<file path="src/rtl/iter_divider.sv">
// Multi-cycle RV32M divider (DIV/DIVU/REM/REMU), one quotient bit per cycle.
// Define DIV_EARLY_OUT_EN to skip the dividend's leading zeros via leading_zero_count.
`ifdef DIV_EARLY_OUT_EN
module leading_zero_count #(
  parameter int XLEN = 32
) (
  input  logic [XLEN-1:0] value_i,
  output logic [5:0]      count_o
);
  // Scan upward so the highest set bit writes last; all-zero input yields 32.
  always_comb begin
    count_o = 6'(XLEN);
    for (int i = 0; i < XLEN; i++) begin
      if (value_i[i]) count_o = 6'(XLEN - 1 - i);
    end
  end
endmodule
`endif

module iter_divider #(
  parameter int XLEN = 32
) (
  input  logic            clk,
  input  logic            rst_n,
  input  logic            start,
  input  logic [1:0]      op,
  input  logic [XLEN-1:0] dividend,
  input  logic [XLEN-1:0] divisor,
  input  logic            flush,
  output logic            busy,
  output logic            done,
  output logic [XLEN-1:0] result
);
  typedef enum logic [2:0] {S_IDLE, S_NORM, S_ITER, S_FIX, S_DONE} state_t;

  state_t          state_q, state_d;
  logic            sel_rem_q, sel_rem_d;
  logic            qneg_q, qneg_d;
  logic            rneg_q, rneg_d;
  logic [XLEN-1:0] dvd_q, dvd_d;
  logic [XLEN-1:0] dvs_q, dvs_d;
  logic [XLEN-1:0] rem_q, rem_d;
  logic [5:0]      cnt_q, cnt_d;
  logic [XLEN-1:0] result_q, result_d;

  logic            is_signed, a_neg, b_neg;
  logic [XLEN-1:0] abs_a, abs_b;
  logic [5:0]      lz;
  logic [XLEN:0]   shifted;
  logic            fits;

`ifdef DIV_EARLY_OUT_EN
  leading_zero_count #(.XLEN(XLEN)) u_lzc (
    .value_i (dvd_q),
    .count_o (lz)
  );
`else
  assign lz = 6'd0;
`endif

  assign is_signed = ~op[0];
  assign a_neg     = is_signed & dividend[XLEN-1];
  assign b_neg     = is_signed & divisor[XLEN-1];
  assign abs_a     = a_neg ? -dividend : dividend;
  assign abs_b     = b_neg ? -divisor : divisor;

  // Shifted partial remainder can exceed 32 bits only for unsigned divisors near 2^32.
  assign shifted = {rem_q, dvd_q[XLEN-1]};
  assign fits    = (shifted >= {1'b0, dvs_q});

  always_comb begin
    state_d   = state_q;
    sel_rem_d = sel_rem_q;
    qneg_d    = qneg_q;
    rneg_d    = rneg_q;
    dvd_d     = dvd_q;
    dvs_d     = dvs_q;
    rem_d     = rem_q;
    cnt_d     = cnt_q;
    result_d  = result_q;
    unique case (state_q)
      S_IDLE: begin
        if (start && !flush) begin
          sel_rem_d = op[1];
          qneg_d    = a_neg ^ b_neg;
          rneg_d    = a_neg;
          dvd_d     = abs_a;
          dvs_d     = abs_b;
          if (divisor == '0) begin
            result_d = op[1] ? dividend : '1;
            state_d  = S_DONE;
          end else if (is_signed && dividend == {1'b1, {(XLEN-1){1'b0}}} && divisor == '1) begin
            result_d = op[1] ? '0 : {1'b1, {(XLEN-1){1'b0}}};
            state_d  = S_DONE;
          end else if (dividend == '0) begin
            result_d = '0;
            state_d  = S_DONE;
          end else begin
            state_d = S_NORM;
          end
        end
      end
      S_NORM: begin
        dvd_d   = dvd_q << lz;
        cnt_d   = 6'(XLEN) - lz;
        rem_d   = '0;
        state_d = S_ITER;
      end
      S_ITER: begin
        // Quotient bits fill the dividend register as its bits shift out the top.
        rem_d = fits ? XLEN'(shifted - {1'b0, dvs_q}) : shifted[XLEN-1:0];
        dvd_d = {dvd_q[XLEN-2:0], fits};
        cnt_d = cnt_q - 6'd1;
        if (cnt_q == 6'd1) state_d = S_FIX;
      end
      S_FIX: begin
        if (sel_rem_q) result_d = rneg_q ? -rem_q : rem_q;
        else           result_d = qneg_q ? -dvd_q : dvd_q;
        state_d = S_DONE;
      end
      S_DONE: state_d = S_IDLE;
      default: state_d = S_IDLE;
    endcase
    if (flush && state_q != S_IDLE) begin
      state_d  = S_IDLE;
      result_d = result_q;
    end
  end

  always_ff @(posedge clk or negedge rst_n) begin
    if (!rst_n) begin
      state_q   <= S_IDLE;
      sel_rem_q <= 1'b0;
      qneg_q    <= 1'b0;
      rneg_q    <= 1'b0;
      dvd_q     <= '0;
      dvs_q     <= '0;
      rem_q     <= '0;
      cnt_q     <= '0;
      result_q  <= '0;
    end else begin
      state_q   <= state_d;
      sel_rem_q <= sel_rem_d;
      qneg_q    <= qneg_d;
      rneg_q    <= rneg_d;
      dvd_q     <= dvd_d;
      dvs_q     <= dvs_d;
      rem_q     <= rem_d;
      cnt_q     <= cnt_d;
      result_q  <= result_d;
    end
  end

  assign busy   = (state_q != S_IDLE);
  assign done   = (state_q == S_DONE) && !flush;
  assign result = result_q;
endmodule

</file>
<file path="config.mk">
export PLATFORM = asap7
export DESIGN_NAME = iter_divider
export DESIGN_NICKNAME = d
export VERILOG_FILES = /design/src/rtl/iter_divider.sv
export SDC_FILE = /design/constraint.sdc
export NUM_CORES = 1
export LEC_CHECK = 0
export BUFFER_PORTS_ARGS = -buffer_cell BUFx2_ASAP7_75t_R
export CORE_ASPECT_RATIO = 1.1
export CORE_MARGIN = 1.5
export CORE_UTILIZATION = 55
export CORNER = TC
export CTS_BUF_LIST = BUFx8_ASAP7_75t_R BUFx16f_ASAP7_75t_R
export CTS_CLUSTER_SIZE = 28
export DETAILED_ROUTE_END_ITERATION = 10
export PLACE_DENSITY = 0.73
export SYNTH_ARGS = -nofsm -noshare
export SYNTH_HDL_FRONTEND = slang
export SYNTH_HIERARCHICAL = 1
export SYNTH_MINIMUM_KEEP_SIZE = 0
export SYNTH_SLANG_ARGS = --single-unit
</file>
<file path="constraint.sdc">
# times in ps, capacitances in fF
create_clock -name clk -period 780 [get_ports clk]
set_input_delay 78 -clock clk [delete_from_list [all_inputs] [get_ports clk]]
set_output_delay 78 -clock clk [all_outputs]
set_load 2 [all_outputs]
</file>
==> results.sh, run 1 <==
export IMPL_cp_max_fo=32
export IMPL_grt_pass1_wl_um=6672
export IMPL_post_route_drc_count=0
export IMPL_area_growth_synth_to_final_pct=10.39
export IMPL_setup_tns_ps=0
export IMPL_dp_cells=1779
export IMPL_slew_viol_final=0
export IMPL_clock_sinks=140
export IMPL_period_minus_slack_ps=576.4
export IMPL_htreeDepth=4
export IMPL_finalCritPeriodShare_pct=73.89
export IMPL_max_slew_margin_pct=16.43
export IMPL_skew_ps=7.156
export IMPL_initial_core_util_pct=56.22
export IMPL_crit_arrival_ps=645
export IMPL_ys_types=37
export IMPL_clk_pin_slew_ps=13
export IMPL_die_area_sq_um=456.2
export IMPL_num_io_pins=104
export IMPL_layout_drive_gt1_share_pct=35.01
export IMPL_setup_violations_final=0
export IMPL_final_cells=1811
export IMPL_placed_area_sq_um=197.8
export IMPL_nets=1730
export IMPL_end_kind="flop"
export IMPL_overflow=0
export IMPL_cts_setup_buffers=0
export IMPL_fmax_mhz=1735
export IMPL_grt_pass1_vias=12810
export IMPL_required_ps=849
export IMPL_cts_tree="built"
export IMPL_syn_area_sq_um=185.3
export IMPL_rsz0062_at_grt="no"
export IMPL_worst_slew_pin_slew_ps=267.4
export IMPL_path_class="flop to flop"
export IMPL_power_density_mw_per_mm2=7634
export IMPL_core_sq_um=329.7
export IMPL_synth_seq_cells=140
export IMPL_cts_hold_buf=0
export IMPL_hold_viol_final=0
export IMPL_port_buffer_count=103
export IMPL_avgSynthCellArea_sq_um=0.1260
export IMPL_gr_usage_all_layers_pct=11.24
export IMPL_ys_warnings_count=32
export IMPL_row_count=70
export IMPL_routed_wl_um=4381
export IMPL_vdd_drop_max_mv=2.602
export IMPL_die_width_um=20.50
export IMPL_vias=14650
export IMPL_root_buffer="BUFx8"
export IMPL_wl_per_cell_um=2.419
export IMPL_diodes=0
export IMPL_r2r_cells=9
export IMPL_die_h_um=22.25
export IMPL_r2r_slack_ps=204
export IMPL_status="finished clean"
export IMPL_antenna_left=0
export IMPL_leakage_nw=160.4
export IMPL_vias_per_cell=8.091
export IMPL_insertion_delay_ps=80
export IMPL_cts_buffers=17
export IMPL_gp_congestion=0.5990
export IMPL_drt_iter0_markers=328
export IMPL_r2r_start="rem_q[0]$_DFFE_PN0P_"
export IMPL_synth_seq_area_share_pct=28.64
export IMPL_dp_slack_ps=163.8
export IMPL_drv_cap=0
export IMPL_hpwl_um=3250
export IMPL_finalPower_w=0.001562
export IMPL_firstDrtPassIters=4
export IMPL_hold_path_class="input pin to async pin"
export IMPL_cp_start_kind="flop"
export IMPL_fillers=1822
export IMPL_cts_resized=0
export IMPL_worst_slack_ps=203.6
export IMPL_clock_path_buffers=2
export IMPL_postSynthCellCount=1471
export IMPL_design_area_sq_um=204.6
export IMPL_grt_max_degree=94
export IMPL_crit_start="rem_q[0]$_DFFE_PN0P_"
## cells in the final DEF, fill, tap and decap left out, drive strengths merged, types with 8 or more instances in the layout
cell / count
DFFASRHQN: 140
OAI21: 26
XNOR2: 134
AND3: 70
OA21: 82
NAND3: 20
OR3: 54
AO221: 8
INV: 170
NOR2: 27
XOR2: 29
NAND2: 61
OR4: 16
MAJ: 10
BUF: 134
AOI21: 60
AO32: 39
TIEHI: 140
OA211: 71
AND4: 26
OR2: 38
AND5: 11
AO21: 208
AND2: 71
## cells by family (layout without fill, tap and decap cells)
logic type	Yosys count	count (layout)	synth area share, %
and+or+nand+nor	400	400	20.29
other	1	140	0.02360
adders and majority gates	11	11	0.8182
xor gates and xnor gates	163	163	14.11
AOI/OAI and AO/OA	513	513	29.01
buffers and inverters	243	304	7.120
DFF	140	140	28.64
## report_power, final
part | internal (W) | switching, W | leakage [nW] | total [W]
logic | 0.000440 | 0.000430 | 127 | 0.000870
registers | 0.000315 | 0.000113 | 23.7 | 0.000428
clock network | 0.000163 | 0.000101 | 10.1 | 0.000263
## registers in the layout (all words and copies together), names as in the netlist
name and cells:
state_q 3, sel_rem_q 1, rneg_q 1, qneg_q 1, dvs_q 32, rem_q 32, result 32, cnt_q 6
dvd_q 32
## cell type report
| type | count | area [sq um] | area share [%] |
|---|---|---|---|
| flip-flops and latches | 140 | 53.07 | 25.94 |
| multi-input cells | 1087 | 119.0 | 58.18 |
| repair buffers | 114 | 8.617 | 4.212 |
| inverters | 159 | 6.984 | 3.414 |
| well taps | 140 | 4.082 | 1.995 |
| tie cells | 140 | 6.124 | 2.993 |
| clock inverters | 11 | 0.8456 | 0.4133 |
| clock buffers | 20 | 5.832 | 2.851 |
## synth_stat cells, drive strengths merged
cell type | count | area share, %
AOI21 | 60 | 3.8
OA211 | 71 | 4.5
AO22 | 7 | 0.50
OA31 | 2 | 0.24
XNOR2 | 134 | 12
OAI21 | 26 | 1.6
FA | 1 | 0.11
NOR3 | 1 | 0.087
AND2 | 71 | 3.4
TIEHI | 1 | 0.024
DFFASRHQN | 140 | 29
AO32 | 39 | 2.5
AOI22 | 1 | 0.079
AOI221 | 2 | 0.22
OA22 | 1 | 0.079
AND5 | 11 | 0.69
MAJ | 10 | 0.71
OR3 | 54 | 2.5
BUF | 84 | 3.4
OA21 | 82 | 4.5
NAND2 | 61 | 2.9
AOI211 | 5 | 0.47
AO21 | 208 | 9.8
AO31 | 1 | 0.13
NAND3 | 20 | 1.7
OR4 | 16 | 0.88
OR5 | 5 | 0.31
AND4 | 26 | 1.4
OR2 | 38 | 1.8
AND3 | 70 | 3.3
XOR2 | 29 | 2.5
AO221 | 8 | 0.63
INV | 159 | 3.8
NOR2 | 27 | 1.3
## stage by stage
stage,util (%),hold WS [ps]
after floorplan,-,55.15
after global placement,59.99,57.47
after detailed placement,59.99,57.34
after CTS,62.02,13.24
after global routing,62.06,9.778
final,62.06,8.619
## routing by layer
metal | global-route usage, % | wire (um)
M2 | 26.62 | 1602
M3 | 23.92 | 2263
M4 | 1.863 | 445
M5 | 1.945 | 70
M6 | 0 | 0
M7 | 0 | 0
## critical path, stage by stage, from the launching register on
cell         delay, ps
DFFASRHQNx1         97
OA211x2             64
AOI221x1            28
AO21x1              37
AO21x1              33
AO21x1              36
AO22x2              95
INVx1               85
OR4x1               53
AO32x1              30
## path summary, 6_finish.rpt
check	endpoint
min reg2reg	result[10]$_DFFE_PN0P_
max in group asynchronous	result[22]$_DFFE_PN0P_
max	rem_q[30]$_DFFE_PN0P_
min in group clk	dvs_q[29]$_DFFE_PN0P_
max reg2reg	rem_q[30]$_DFFE_PN0P_
min	dvs_q[5]$_DFFE_PN0P_
Note: power is estimated with default switching activity, not from simulation.
==> run 2, diff against run 1 <==
Settings changed: ABC_AREA set to 1, PLACE_DENSITY 0.73 to 0.75.
Clock period 780 ps to 482 ps, I/O delays scaled along.
==> results.sh, run 2 <==
export IMPL_r2r_start="rem_q[2]$_DFFE_PN0P_"
export IMPL_hpwl_um=4590
export IMPL_end_kind="flop"
export IMPL_cp_max_fo=26
export IMPL_setup_violations_final=0
export IMPL_clock_sinks=140
export IMPL_placed_area_sq_um=235.9
export IMPL_wl_per_cell_um=2.511
export IMPL_final_cell_mix="INVx1, OAI21x1, NOR2x1"
export IMPL_firstDrtPassIters=4
export IMPL_path_class="flop to flop"
export IMPL_die_area_sq_um=536.1
export IMPL_gp_congestion=0.6465
export IMPL_port_buffer_count=103
export IMPL_synth_common_cells="INVx1, OAI21x1, NOR2x1, NAND2x1, AOI21x1"
export IMPL_core_sq_um=398.5
export IMPL_worst_slew_pin_slew_ps=235.6
export IMPL_clk_pin_slew_ps=13
export IMPL_cts_tree="built"
export IMPL_initial_core_util_pct=56.05
export IMPL_finalCritPeriodShare_pct=88.07
export IMPL_clock_path_buffers=2
export IMPL_layout_commonest_cell="INVx1"
export IMPL_dp_cells=2214
export IMPL_ys_warnings_count=32
export IMPL_fillers=2187
export IMPL_required_ps=537
export IMPL_skew_ps=6.962
export IMPL_fmax_mhz=2356
export IMPL_vdd_drop_max_mv=6.499
export IMPL_row_count=77
export IMPL_rsz0062_at_grt="no"
export IMPL_synth_seq_area_share_pct=23.76
export IMPL_synth_area_leader_cell="DFFASRHQNx1"
export IMPL_slew_viol_final=0
export IMPL_setup_tns_ps=0
export IMPL_die_h_um=24.14
export IMPL_drt_iter0_markers=368
export IMPL_routed_wl_um=5678
export IMPL_gr_usage_all_layers_pct=12.70
export IMPL_root_buffer="BUFx8"
export IMPL_area_growth_synth_to_final_pct=9.145
export IMPL_antenna_left=0
export IMPL_status="finished clean"
export IMPL_ys_types=45
export IMPL_overflow=0
export IMPL_cp_start_kind="flop"
export IMPL_period_minus_slack_ps=424.5
export IMPL_design_area_sq_um=243.8
export IMPL_synth_seq_cells=140
export IMPL_crit_arrival_ps=480
export IMPL_crit_start="rem_q[2]$_DFFE_PN0P_"
export IMPL_grt_pass1_vias=15350
export IMPL_final_cells=2261
export IMPL_insertion_delay_ps=81
export IMPL_dominantRegCellSynth="DFFASRHQNx1"
export IMPL_syn_area_sq_um=223.4
export IMPL_postSynthCellCount=1882
export IMPL_drv_cap=0
export IMPL_nets=2165
export IMPL_r2r_slack_ps=57
export IMPL_yosysMostFrequentCell="INVx1"
export IMPL_cts_setup_buffers=0
export IMPL_hold_viol_final=0
export IMPL_htreeDepth=4
export IMPL_num_io_pins=104
export IMPL_grt_pass1_wl_um=8542
export IMPL_avgSynthCellArea_sq_um=0.1187
export IMPL_post_route_drc_count=0
export IMPL_grt_max_degree=67
export IMPL_die_width_um=22.21
export IMPL_vias=17230
export IMPL_hold_start="divisor[10]"
export IMPL_cts_buffers=17
export IMPL_vias_per_cell=7.620
export IMPL_hold_path_class="input pin to flop"
export IMPL_ys_top_cells_by_area="DFFASRHQNx1, OAI21x1, AOI21x1"
export IMPL_fin_hold_ws_ps=6.531
export IMPL_synth_top_area_share_pct=23.76
export IMPL_async_flop_share_pct=100.0
export IMPL_max_slew_margin_pct=26.38
export IMPL_power_density_mw_per_mm2=12070
export IMPL_leakage_nw=187.7
export IMPL_diodes=0
export IMPL_layout_drive_gt1_share_pct=23.49
-- run 2: cell count changes after synthesis, sizes merged, moves of 38 or more --
| cell | previous run | this run |
|---|---|---|
| NOR2 | 27 | 199 |
| OAI21 | 26 | 194 |
| NAND2 | 61 | 189 |
| AOI21 | 60 | 179 |
| INV | 159 | 249 |
| XNOR2 | 134 | 46 |
| OA211 | 71 | 1 |
| AO21 | 208 | 157 |
| XOR2 | 29 | 68 |
| AO32 | 39 | 1 |
-- run 2: final timing paths --
kind,to,depth (start not counted)
hold / removal,dvs_q[10]$_DFFE_PN0P_,4
setup / recovery,dvd_q[0]$_DFFE_PN0P_,12
setup reg to reg,dvd_q[0]$_DFFE_PN0P_,12
min in group asynchronous,result[23]$_DFFE_PN0P_,2
max in group asynchronous,dvd_q[24]$_DFFE_PN0P_,3
hold reg to reg,dvs_q[14]$_DFFE_PN0P_,1
-- run 2: layout make-up --
cell class              count  area [sq um]  area share (%)
clock buffers              21         6.007           2.464
clock inverters            11        0.8311          0.3409
inverters                 249         11.07           4.539
multi-input cells        1396         150.4           61.70
flip-flops and latches    140         53.07           21.77
well taps                 154         4.491           1.842
tie cells                 140         6.124           2.512
repair buffers            150         11.78           4.832
-- run 2: cells by family after synthesis --
kind of cell	synth area share [%]
flops	23.76
xor+xnor	8.231
other cells	0.01958
buf+inv	8.877
fa+ha+maj	0.2089
compound gates	31.22
simple gates	27.68
-- run 2: worst max-delay path: stages (launching register included) --
cell,delay [ps]
DFFASRHQNx1,89
INVx1,43
NAND2x1,21
OA21x2,32
OAI21x1,16
NAND2x1,20
AOI21x1,25
INVx1,15
AOI21x1,19
NOR2x2,25
BUFx10,41
AO21x1,33
OAI21x1,9
-- run 2: per-layer routing --
layer	vias up	wire length [um]	global-route usage (%)
M1	6440	-	-
M2	9584	1909	28.11
M3	1099	2996	27.42
M4	106	593	2.885
M5	0	177	3.153
M6	0	0	0
M7	-	0	0
-- run 2: metrics by stage --
| stage | setup slack, ps | power [W] | util (%) |
|---|---|---|---|
| finish | 57.48 | 0.002942 | 61.17 |
| global route | 46.75 | 0.003037 | 61.17 |
| CTS | 63.22 | 0.002933 | 61.17 |
| detailed placement | 69.59 | 0.002495 | 59.18 |
| global placement | 75.36 | 0.002475 | 59.18 |
| floorplan | 119.4 | 0.002265 | - |
-- run 2: power breakdown --
| part | switching (W) | total [W] | internal, W |
|---|---|---|---|
| Sequential | 0.000173 | 0.000685 | 0.000512 |
| Combinational | 0.00111 | 0.00182 | 0.000716 |
| Clock | 0.000166 | 0.000436 | 0.000270 |
| Total | 0.00144 | 0.00294 | 0.00150 |
-- run 2: timing repair --
action,4_1_cts,5_1_grt
endpoints found under the hold margin,15,0
hold buffers,15,0
gates resized for setup,0,0
